## config.mk

```make
export PLATFORM = ihp-sg13g2
export DESIGN_NAME = wave_capture
export DESIGN_NICKNAME = d
export VERILOG_FILES = /design/src/rtl/wave_capture.sv
export SDC_FILE = /design/constraint.sdc
export NUM_CORES = 1
export LEC_CHECK = 0
export ABC_AREA = 1
export BUFFER_PORTS_ARGS = -buffer_cell sg13g2_buf_2
export CAP_MARGIN = 5
export CORE_UTILIZATION = 53
export DETAILED_ROUTE_END_ITERATION = 12
export PLACE_DENSITY = 0.84
export SLEW_MARGIN = 20
export SYNTH_ARGS = -nofsm -noshare
export SYNTH_HDL_FRONTEND = slang
export SYNTH_SLANG_ARGS = --single-unit
```

## constraint.sdc

```tcl
create_clock -name clk -period 1.3 [get_ports clk]
set_input_delay 0.195 -clock clk [delete_from_list [all_inputs] [get_ports clk]]
set_output_delay 0.195 -clock clk [all_outputs]
set_load 0.05 [all_outputs]
```

## src/rtl/wave_capture.sv

```systemverilog
// Captures one window of audio samples, starting at a positive-going zero crossing,
// into the half of a double-buffered display RAM that the display is not reading.
module wave_capture #(
  parameter int ADDR_WIDTH = 8
) (
  input  logic                  clk,
  input  logic                  reset,
  input  logic                  new_sample_ready,
  input  logic [15:0]           new_sample_in,
  input  logic                  wave_display_idle,
  output logic [ADDR_WIDTH:0]   write_address,
  output logic                  write_enable,
  output logic [7:0]            write_sample,
  output logic                  read_index
);

  typedef enum logic [1:0] {
    ST_ARMED,
    ST_ACTIVE,
    ST_WAIT
  } state_t;

  state_t                  state_reg, state_next;
  logic [ADDR_WIDTH-1:0]   count_reg, count_next;
  // Only the sign of the previous sample matters for crossing detection.
  logic                    prev_negative_reg, prev_negative_next;
  logic                    read_index_reg, read_index_next;
  logic [ADDR_WIDTH:0]     address_reg, address_next;
  logic                    enable_reg, enable_next;
  logic [7:0]              sample_reg, sample_next;

  logic                    crossing;
  logic [7:0]              converted;

  assign crossing  = new_sample_ready && prev_negative_reg && !new_sample_in[15];
  assign converted = {~new_sample_in[15], new_sample_in[14:8]};

  always_ff @(posedge clk) begin
    if (reset) begin
      state_reg         <= ST_ARMED;
      count_reg         <= '0;
      prev_negative_reg <= 1'b0;
      read_index_reg    <= 1'b0;
      address_reg       <= '0;
      enable_reg        <= 1'b0;
      sample_reg        <= '0;
    end else begin
      state_reg         <= state_next;
      count_reg         <= count_next;
      prev_negative_reg <= prev_negative_next;
      read_index_reg    <= read_index_next;
      address_reg       <= address_next;
      enable_reg        <= enable_next;
      sample_reg        <= sample_next;
    end
  end

  always_comb begin
    state_next         = state_reg;
    count_next         = count_reg;
    read_index_next    = read_index_reg;
    address_next       = address_reg;
    enable_next        = 1'b0;
    sample_next        = sample_reg;
    prev_negative_next = new_sample_ready ? new_sample_in[15] : prev_negative_reg;

    case (state_reg)
      ST_ARMED: begin
        if (crossing) begin
          enable_next  = 1'b1;
          address_next = {~read_index_reg, {ADDR_WIDTH{1'b0}}};
          sample_next  = converted;
          count_next   = ADDR_WIDTH'(1);
          state_next   = ST_ACTIVE;
        end
      end
      ST_ACTIVE: begin
        if (new_sample_ready) begin
          enable_next  = 1'b1;
          address_next = {~read_index_reg, count_reg};
          sample_next  = converted;
          count_next   = count_reg + ADDR_WIDTH'(1);
          // Last offset of the window: count wraps to zero on its own.
          if (count_reg == {ADDR_WIDTH{1'b1}}) begin
            state_next = ST_WAIT;
          end
        end
      end
      ST_WAIT: begin
        if (wave_display_idle) begin
          read_index_next = ~read_index_reg;
          state_next      = ST_ARMED;
        end
      end
      default: begin
        state_next = ST_ARMED;
      end
    endcase
  end

  assign write_address = address_reg;
  assign write_enable  = enable_reg;
  assign write_sample  = sample_reg;
  assign read_index    = read_index_reg;

endmodule

```

=== After elaboration in Yosys (flattened, before gate mapping) ===
Index checks and enable logic that the tools add are counted.

* Reduce and logical (&&, ||, !) cells: 8
* Eq/ne operators: 7
* $add $sub $neg: 1
* Multiplexer cells: 17
* Bitwise gates (word level): 2

{| class="wikitable"
|+ Operators with widths
! cell !! number
|-
| $mux W8 || 4
|-
| $pmux W8 S2 || 2
|-
| $mux W9 || 2
|-
| $pmux W9 S2 || 1
|-
| $add A8 B1 Y8 const B || 1
|-
| $eq A8 B8 Y1 const B || 1
|-
| $mux W2 || 4
|-
| $ne A2 B2 Y1 const B || 4
|-
| $pmux W2 S3 || 1
|-
| $reduce_and A4 Y1 || 1
|-
| $reduce_and A3 Y1 || 1
|-
| $eq A2 B1 Y1 const B || 1
|-
| $eq A2 B2 Y1 const B || 1
|-
| $logic_and A1 B1 Y1 || 2
|-
| $logic_not A2 Y1 || 1
|-
| $mux W1 || 2
|-
| $not A1 Y1 || 2
|-
| $pmux W1 S2 || 1
|-
| $reduce_and A2 Y1 || 1
|-
| $reduce_bool A2 Y1 || 1
|-
| $logic_not A1 Y1 || 1
|}

* Bits of input ports: 20
* Flip-flop bits (word level): 30
* Logic and storage cells: 42
* Output and inout port bits: 19

=== Longest topological paths before layout ===
Gate-level depths: netlist of run 1.

* Depth in word-level cells: 4
* Depth in mapped cells: 8
* Gate-level depth less buffers: 8

=== Least setup slack after synthesis of run 1 ===
No wires, ideal clock.

* Kind: reg-to-reg
* Start: reg state_reg[0]
* End: reg address_reg[8], in the netlist write_address[8]
* Required time: 1.165 ns
* Clock period less this slack: 0.917 ns
* Setup time: 0.135 ns
* Stages on the path, launching flop included: 8
* Arrival: 0.782 ns
* Path slack: 0.383 ns
* Path buffers: 2
* Path through: dfrbpq_1 > inv_4 > nor2_2 > nand2_1 > nand2_2 > buf_4 > buf_4 > a21oi_1

* Longest elaborated chain between the ends: 3
* Elaborated cells between the ends (all ways): 7
* Classes of those cells: eq/ne: 3; mux: 1; reduce/logical: 3

{| class="wikitable"
|+ RTL lines
! what !! line !! text
|-
| from (decl) || 23 || <nowiki>state_t state_reg, state_next;</nowiki>
|-
| from (signal assigned) || 48 || <nowiki>state_reg <= state_next;</nowiki>
|-
| $eq A2 B1 Y1 / $logic_not A2 Y1 (equally long branches) || 67 || <nowiki>case (state_reg)</nowiki>
|-
| $ne A2 B2 Y1 (no line) / $reduce_bool A2 Y1 (equally long branches) || -- ||
|-
| $reduce_and A3 Y1 (no line) || -- ||
|-
| to (signal assigned) || 52 || <nowiki>address_reg <= address_next;</nowiki>
|-
| to (decl) || 28 || <nowiki>logic [ADDR_WIDTH:0] address_reg, address_next;</nowiki>
|}

Several ways; a longest one is shown, not always the timed one.
A chain may end at the register's enable or synchronous reset.

=== Worst setup path in the final report of run 1 ===
* Start: reg state_reg[0]
* End: reg sample_reg[5], in the netlist write_sample[5]

* Longest elaborated chain between the ends: 3
* Elaborated cells between the ends (all ways): 7
* Classes of those cells: eq/ne: 3; mux: 1; reduce/logical: 3

{| class="wikitable"
|+ RTL lines
! what !! line !! text
|-
| $eq A2 B1 Y1 / $logic_not A2 Y1 (equally long branches) || 67 ||
|-
| $ne A2 B2 Y1 (no line) / $reduce_bool A2 Y1 (equally long branches) || -- ||
|-
| $reduce_and A3 Y1 (no line) || -- ||
|-
| to (signal assigned) || 54 || <nowiki>sample_reg <= sample_next;</nowiki>
|-
| to (decl) || 30 || <nowiki>logic [7:0] sample_reg, sample_next;</nowiki>
|}

Several ways; a longest one is shown, not always the timed one.

==> results.sh, run 1 <==
export IMPL_gr_usage_all_layers=0.0598
export IMPL_fin_skew_ns=0.00835
export IMPL_rows=18
export IMPL_rsz0062_at_grt="false"
export IMPL_grt_max_degree=9
export IMPL_cts_tree="done"
export IMPL_n_antenna_cell=0
export IMPL_crit_required_ns=1.41
export IMPL_p_leak_uw=0.107
export IMPL_hp_class="input port to flip-flop"
export IMPL_drv_cap=0
export IMPL_fin_util=0.672
export IMPL_drt_initial_drc_count=65
export IMPL_cpMostUsedCell="buf_2"
export IMPL_place_gp_congestion=0.493
export IMPL_io_pins=39
export IMPL_core_mm2=0.00470
export IMPL_period_share=0.845
export IMPL_dr_pass1_iters=4
export IMPL_cts_setup_buffers=0
export IMPL_status="finished, final reports clean"
export IMPL_cts_sinks=30
export IMPL_yosysMostFrequentCell="dfrbpq_1"
export IMPL_seqCellArea_mm2=0.00147
export IMPL_cts_path_max_buffers=2
export IMPL_cp_max_fo=8
export IMPL_setup_viol=0
export IMPL_nWellTaps=0
export IMPL_synth_area_per_cell_um2=16.0
export IMPL_initial_utilization=0.544
export IMPL_ys_flop_type="dfrbpq_1"
export IMPL_route_vias_total=1159
export IMPL_area_delta_synth_final_pct=23.4
export IMPL_htree_levels=3
export IMPL_finalCriticalPeriod_ns=1.10
export IMPL_drv_fanout=0
export IMPL_ys_seq_elements=30
export IMPL_antenna_found_initial=0
export IMPL_multi_input_area_um2=882
export IMPL_nNetsFinal=255
export IMPL_grt_pass1_vias=1194
export IMPL_synth_area_leader_cell="dfrbpq_1"
export IMPL_hpwl_um=3310
export IMPL_yosys_warnings=1
export IMPL_crit_path_end_kind="flip-flop"
export IMPL_tns_ns=0
export IMPL_synthCells=160
export IMPL_hold_violations=0
export IMPL_crit_buf_inv=3
export IMPL_die_w_um=105
export IMPL_max_stage_delay_ns=0.23
export IMPL_max_slew_margin=0.923
export IMPL_total_power_uw=2330
export IMPL_drive_above_1_share=0.217
export IMPL_fill_cells=254
export IMPL_clk_pin_slew_worst_paths_ns=0.05
export IMPL_path_cells="inv_4 > nor2_2 > nand2_1 > nand2_2 > buf_2 > buf_2 > o21ai_1 > a21oi_1"
export IMPL_arrival_ns=1.21
export IMPL_cts_resized=0
export IMPL_synth_top_area_share=0.574
export IMPL_cts_buffers_inserted=9
export IMPL_largest_register_ffs=9
export IMPL_crit_slowest_cell="dfrbpq_1"
export IMPL_worst_slew_pin_slew_ns=0.192
export IMPL_cp_start_kind="flip-flop"
export IMPL_drv_slew=0
export IMPL_wirelength_um=4140
export IMPL_p_per_area_mw_per_mm2=736
export IMPL_routedWlPerCell_um=17.6
export IMPL_grt_overflow=0
export IMPL_portBuffers=30
export IMPL_yosysSeqAreaShare=0.574
export IMPL_fmax_ghz=0.910
export IMPL_crit_type="flip-flop to flip-flop"
export IMPL_ir_worst_vdd_uv=7000
export IMPL_dieHeight_um=105
export IMPL_routed_via_density=4.93
export IMPL_syn_area_mm2=0.00256
export IMPL_synth_commonest_cells="dfrbpq_1 (30), o21ai_1 (25), a21oi_1 (20), inv_1 (20), nand2_1 (18)"
export IMPL_die_area_mm2=0.0109
export IMPL_grt_pass1_wl_um=6910
export IMPL_ant_nets=0
export IMPL_cp_top_family="buffers and inverters"
export IMPL_drc=0
export IMPL_cts_hold_buf=0
export IMPL_clock_latency_ns=0.24
export IMPL_synth_area_leaders="dfrbpq_1 (57%), o21ai_1 (8.9%), a21oi_1 (7.1%)"
export IMPL_ys_types=23
export IMPL_clock_root_buffer="buf_2"
area by class of cell:
| cell class | instances | area share |
|---|---|---|
| clock buffer | 9 | 0.0258 |
| clock inverter | 2 | 0.00345 |
| inverter | 24 | 0.0448 |
| multi-input combinational | 99 | 0.279 |
| sequential | 30 | 0.465 |
| tie | 30 | 0.0689 |
| timing repair buffer | 41 | 0.113 |
cells in the final DEF, fill, tap and decap left out:
cell type / count
inv_4: 1
dfrbpq_1: 30
buf_1: 9
nor3_2: 1
inv_1: 22
nand2b_1: 1
nor2b_1: 5
a21oi_1: 20
nor2_2: 1
tiehi: 30
and2_1: 2
and3_1: 1
nand2_1: 18
a22oi_1: 2
inv_2: 3
nor2_1: 5
o21ai_1: 25
nand2_2: 4
nand3_1: 9
nor3_1: 4
buf_2: 41
nand4_1: 1
routing by layer:
| layer | wire length (um) | track usage | part of all wire | vias up |
|---|---|---|---|---|
| Metal2 | 2340 | 0.167 | 0.57 | 476 |
| Metal3 | 1720 | 0.0832 | 0.42 | 18 |
| Metal5 | 0 | 0 | 0 | - |
| Metal4 | 76 | 0 | 0.018 | 0 |
| Metal1 | - | - | - | 665 |
worst reg2reg max path, stage by stage, from the launching register on:
cell	delay (ns)
dfrbpq_1	0.23
inv_4	0.04
nor2_2	0.10
nand2_1	0.09
nand2_2	0.10
buf_2	0.14
buf_2	0.13
o21ai_1	0.07
a21oi_1	0.07
power breakdown:
part | switching [uW] | internal (uW)
combinational | 363 | 166
sequential | 50.1 | 1410
clock | 200 | 140
worst paths after layout:
path,startpoint,to,slack [ns],cells after the start
setup / recovery,state_reg[0]$_SDFFE_PP0P_,write_sample[5]$_SDFFE_PP0P_,0.20,8
hold / removal,new_sample_in[15],write_sample[7]$_SDFFE_PP0P_,0.11,2
setup reg to reg,state_reg[0]$_SDFFE_PP0P_,write_sample[5]$_SDFFE_PP0P_,0.20,8
hold reg to reg,prev_negative_reg$_SDFFE_PP0P_,prev_negative_reg$_SDFFE_PP0P_,0.30,2
per-stage QoR:
stage          std cells  area [um2]  hold WS [ns]  setup WS (ns)
3_3_place_gp         224        3070         0.279          0.210
2_1_floorplan        189        2770         0.248          0.383
3_5_place_dp         224        3070         0.283          0.186
5_1_grt              235        3160        0.0786          0.120
6_report             235        3160         0.106          0.201
4_1_cts              235        3160        0.0963          0.211
cells by family (layout without fill, tap and decap cells):
kind of cell    after synthesis  in the layout  share of synthesized area
simple gates                 52             52                      0.176
compound gates               47             47                      0.168
flops                        30             30                      0.574
buf+inv                      30             76                     0.0787
other cells                   1             30                    0.00283
(Power assumes the default switching activity.)
==> run 2, diff against run 1 <==
==> constraint.sdc (replaced) <==
create_clock -name clk -period 1.1 [get_ports clk]
set_input_delay 0.165 -clock clk [delete_from_list [all_inputs] [get_ports clk]]
set_output_delay 0.165 -clock clk [all_outputs]
set_load 0.05 [all_outputs]
==> run 2 against run 1 <==
Net effect:
- clock-buffer cell count unchanged
- sequential share of layout area down 0.66 points
- routed wire length down 2.2%
- final area up 1.4%
- non-clock buffer count up 3
- sequential power up 18%
- largest power group unchanged
- highest routed layer unchanged
==> results.sh, run 2 (synthesis results as in run 1) <==
export IMPL_finalCriticalPeriod_ns=1.02
export IMPL_gr_usage_all_layers=0.0571
export IMPL_grt_pass1_vias=1243
export IMPL_cp_max_fo=4
export IMPL_postLayoutCellArea_mm2=0.00320
export IMPL_cts_tree="done"
export IMPL_nWellTaps=0
export IMPL_place_gp_congestion=0.493
export IMPL_dr_pass1_iters=4
export IMPL_largest_register_ffs=9
export IMPL_grt_overflow=0
export IMPL_routedWlPerCell_um=17.0
export IMPL_drt_initial_drc_count=50
export IMPL_tns_ns=0
export IMPL_drv_cap=0
export IMPL_status="finished, final reports clean"
export IMPL_final_cell_mix="buf_2 (41), dfrbpq_1 (30), tiehi (30)"
export IMPL_cts_buffers_inserted=9
export IMPL_dieHeight_um=105
export IMPL_multi_input_area_um2=882
export IMPL_drv_slew=0
export IMPL_hp_class="input port to flip-flop"
export IMPL_io_pins=39
export IMPL_initial_utilization=0.544
export IMPL_cp_start_kind="flip-flop"
export IMPL_portBuffers=30
export IMPL_p_per_area_mw_per_mm2=865
export IMPL_layout_commonest_cell="buf_2"
export IMPL_antenna_found_initial=0
export IMPL_worst_slew_pin_slew_ns=0.168
export IMPL_grt_max_degree=9
export IMPL_placed_cell_area_mm2=0.00310
export IMPL_ant_nets=0
export IMPL_cts_path_max_buffers=2
export IMPL_setup_viol=0
export IMPL_fill_cells=259
export IMPL_drc=0
export IMPL_clk_pin_slew_worst_paths_ns=0.05
export IMPL_n_antenna_cell=0
export IMPL_core_mm2=0.00470
export IMPL_crit_type="flip-flop to flip-flop"
export IMPL_p_leak_uw=0.104
export IMPL_grt_pass1_wl_um=6780
export IMPL_route_vias_total=1183
export IMPL_drv_fanout=0
export IMPL_die_area_mm2=0.0109
export IMPL_fmax_ghz=0.982
export IMPL_hpwl_um=3190
export IMPL_ir_worst_vdd_uv=5210
export IMPL_rows=18
export IMPL_fin_skew_ns=0.00425
export IMPL_period_share=0.926
export IMPL_cts_sinks=30
export IMPL_area_delta_synth_final_pct=25.2
export IMPL_dp_cells=226
export IMPL_clock_root_buffer="buf_2"
export IMPL_rsz0062_at_grt="false"
export IMPL_max_slew_margin=0.933
export IMPL_wirelength_um=4050
export IMPL_clock_latency_ns=0.23
export IMPL_htree_levels=3
export IMPL_arrival_ns=1.12
export IMPL_hold_violations=0
export IMPL_drive_above_1_share=0.223
export IMPL_nNetsFinal=258
export IMPL_crit_required_ns=1.21
export IMPL_stdcell_count=238
export IMPL_seqCellArea_mm2=0.00147
export IMPL_die_w_um=105
export IMPL_crit_path_end_kind="flip-flop"
export IMPL_rrSetupSlack_ns=0.08
export IMPL_cts_hold_buf=0
export IMPL_routed_via_density=4.97
## run 2: worst paths after layout
path / startpoint / end / cells past startpoint
worst min register to register: prev_negative_reg$_SDFFE_PP0P_ / prev_negative_reg$_SDFFE_PP0P_ / 2
worst min-delay path: new_sample_in[15] / write_sample[7]$_SDFFE_PP0P_ / 2
worst max register to register: count_reg[1]$_SDFFE_PP0P_ / count_reg[7]$_SDFFE_PP0P_ / 7
worst max-delay path: count_reg[1]$_SDFFE_PP0P_ / count_reg[7]$_SDFFE_PP0P_ / 7
## run 2: through the flow
step / setup WS, ns / power (uW) / hold WS, ns / util
CTS: 0.0773 / 2790 / 0.0784 / 0.679
global route: 0.00315 / 2900 / 0.0715 / 0.681
detailed placement: 0.0678 / 2390 / 0.279 / 0.660
floorplan: 0.183 / 2200 / 0.218 / -
finish: 0.0816 / 2770 / 0.0913 / 0.681
global placement: 0.100 / 2380 / 0.281 / 0.660
## run 2: area by class of cell
| type | instances | area share |
|---|---|---|
| timing repair buffer | 44 | 0.125 |
| multi-input combinational | 99 | 0.275 |
| inverter | 24 | 0.0442 |
| tie | 30 | 0.0680 |
| clock buffer | 9 | 0.0255 |
| sequential | 30 | 0.459 |
| clock inverter | 2 | 0.00340 |
## run 2: repair_timing
action,CTS,global route
setup endpoints to repair,0,3
setup buffers,0,1
endpoints found under the hold margin,0,0
resized for setup,0,1
## run 2: per-layer routing
layer,share of wire,GRT usage,wire length (um)
Metal4,0.0089,0,36
Metal3,0.43,0.0892,1730
Metal2,0.56,0.147,2280
Metal5,0,0,0
## run 2: report_power, final
part,total (uW),switching (uW),internal [uW]
clock network,396,231,165
registers,1720,57.2,1660
logic,654,436,217
## run 2: critical path, cell delays in order, from the launching register on
cell,delay (ns)
dfrbpq_1,0.21
nand2_2,0.10
nor3_2,0.10
nand4_1,0.18
buf_1,0.13
nor2_1,0.08
a21oi_1,0.04
a21oi_1,0.06
==> run 3, diff against run 2 <==
--- a/config.mk
+++ b/config.mk
@@ -8,9 +8,10 @@
 export ABC_AREA = 1
 export BUFFER_PORTS_ARGS = -buffer_cell sg13g2_buf_2
 export CAP_MARGIN = 5
-export CORE_UTILIZATION = 53
+export CORE_UTILIZATION = 30
 export DETAILED_ROUTE_END_ITERATION = 12
-export PLACE_DENSITY = 0.84
+export MAX_ROUTING_LAYER = Metal4
+export PLACE_DENSITY = 0.53
 export SLEW_MARGIN = 20
 export SYNTH_ARGS = -nofsm -noshare
 export SYNTH_HDL_FRONTEND = slang
==> run 3 against run 2 <==
Net effect:
- register-to-register slack gained 0.04 ns
- largest power group unchanged
- critical path depth shrank 1
- clock power grew 43%
- sequential share of layout area shrank 1.5 points
- highest routed layer unchanged
==> results.sh, run 3 (synthesis results as in run 1) <==
export IMPL_grt_pass1_vias=1237
export IMPL_cts_path_max_buffers=2
export IMPL_ant_nets=0
export IMPL_cts_setup_buffers=0
export IMPL_place_gp_congestion=0.619
export IMPL_drt_metal2_wl_um=2200
export IMPL_worst_slew_pin_slew_ns=0.178
export IMPL_arrival_ns=1.07
export IMPL_layout_commonest_cell="buf_2"
export IMPL_grt_pass1_wl_um=6980
export IMPL_routed_via_density=4.97
export IMPL_p_per_area_mw_per_mm2=897
export IMPL_crit_buf_inv=1
export IMPL_hpwl_um=3410
export IMPL_core_mm2=0.00832
export IMPL_portBuffers=30
export IMPL_crit_path_end_kind="flip-flop"
export IMPL_min_to="write_sample[7]$_SDFFE_PP0P_"
export IMPL_max_stage_delay_ns=0.21
export IMPL_die_area_mm2=0.0162
export IMPL_cts_buffers_inserted=9
export IMPL_cts_resized=0
export IMPL_clk_pin_slew_worst_paths_ns=0.04
export IMPL_finalCriticalPeriod_ns=0.982
export IMPL_routedWlPerCell_um=17.9
export IMPL_clock_latency_ns=0.22
export IMPL_initial_utilization=0.308
export IMPL_grt_overflow=0
export IMPL_cp_max_fo=7
export IMPL_status="finished, final reports clean"
export IMPL_dr_pass1_iters=4
export IMPL_htree_levels=3
export IMPL_drive_above_1_share=0.227
export IMPL_nWellTaps=0
export IMPL_die_w_um=127
export IMPL_nNetsFinal=262
export IMPL_final_cell_mix="buf_2 (33), dfrbpq_1 (30), tiehi (30)"
export IMPL_ir_worst_vdd_uv=3860
export IMPL_crit_slowest_cell="dfrbpq_1"
export IMPL_route_vias_total=1202
export IMPL_crit_required_ns=1.19
export IMPL_min_from="new_sample_in[15]"
export IMPL_clock_root_buffer="buf_4"
export IMPL_dieHeight_um=127
export IMPL_rsz0062_at_grt="false"
export IMPL_drv_slew=0
export IMPL_r2r_start="state_reg[1]$_SDFFE_PP0P_"
export IMPL_holdWs_ns=0.105
export IMPL_cts_tree="done"
export IMPL_drv_fanout=0
export IMPL_p_leak_uw=0.321
export IMPL_area_delta_synth_final_pct=29.3
export IMPL_cp_start_kind="flip-flop"
export IMPL_io_pins=39
export IMPL_hp_class="input port to flip-flop"
export IMPL_max_slew_margin=0.929
export IMPL_reg2reg_to="write_address[6]$_SDFFE_PP0P_"
export IMPL_path_cells="nor2_1 > nand2b_1 > nand2_2 > nand2_2 > buf_1 > o21ai_1"
export IMPL_hold_violations=0
export IMPL_cp_top_family="simple AND/OR/NAND/NOR gates"
export IMPL_rows=24
export IMPL_cpMostUsedCell="nand2_2"
export IMPL_n_antenna_cell=0
export IMPL_fin_util=0.398
export IMPL_wirelength_um=4330
export IMPL_largest_register_ffs=9
export IMPL_antenna_found_initial=0
export IMPL_setup_viol=0
export IMPL_drc=0
export IMPL_tns_ns=0
export IMPL_wl_metal4_um=53
export IMPL_cp_startpoint="state_reg[1]$_SDFFE_PP0P_"
export IMPL_multi_input_area_um2=882
export IMPL_top_layer="Metal4"
export IMPL_grt_max_degree=9
export IMPL_fin_skew_ns=0.00532
export IMPL_cts_sinks=30
export IMPL_hold_path_depth=2
export IMPL_gr_usage_all_layers=0.0564
export IMPL_seqCellArea_mm2=0.00147
export IMPL_period_share=0.892
export IMPL_drv_cap=0
export IMPL_crit_type="flip-flop to flip-flop"
export IMPL_wl_metal3_um=2080
export IMPL_worstRegToRegCells=6
export IMPL_rrSetupSlack_ns=0.12
export IMPL_cts_hold_buf=0
export IMPL_fmax_ghz=1.02
export IMPL_drt_initial_drc_count=77
export IMPL_fill_cells=552
[run 3: metal layers]
metal,vias up,GRT usage
Metal5,-,-
Metal4,0,0.000591
Metal3,13,0.0689
Metal2,506,0.0957
Metal1,683,-
[run 3: how the worst max path moves through the flow]
stage                                               end  slack (ns)  cells past startpoint
after floorplan           write_address[8]$_SDFFE_PP0P_        0.18                      7
after global placement    write_address[6]$_SDFFE_PP0P_        0.08                      8
after detailed placement   write_sample[7]$_SDFFE_PP0P_        0.08                      9
after CTS                  write_sample[7]$_SDFFE_PP0P_        0.10                      7
after global routing          count_reg[4]$_SDFFE_PP0P_        0.01                      6
final                     write_address[6]$_SDFFE_PP0P_        0.12                      6
[run 3: layout make-up]
class,instances,share of cell area
clock buffer,9,0.0395
clock inverter,2,0.00329
inverter,24,0.0428
multi-input combinational,99,0.266
sequential,30,0.444
tie,30,0.0658
timing repair buffer,48,0.138
[run 3: worst reg2reg max path: stages (launching register included)]
cell	delay, ns
dfrbpq_1	0.21
nor2_1	0.13
nand2b_1	0.09
nand2_2	0.10
nand2_2	0.09
buf_1	0.14
o21ai_1	0.10
[run 3: power by group]
part	internal (uW)	switching (uW)
registers	1670	57.6
logic	238	437
clock network	304	262
total	2210	757
[run 3: metrics by stage]
stage               instance area (um2)  setup slack, ns  total power, uW  std cells
global placement                   3170           0.0799             2420        231
finish                             3310            0.118             2970        242
CTS                                3310            0.101             3010        242
detailed placement                 3170           0.0780             2430        231
global route                       3310          0.00965             3130        242
floorplan                          2770            0.183             2200        189
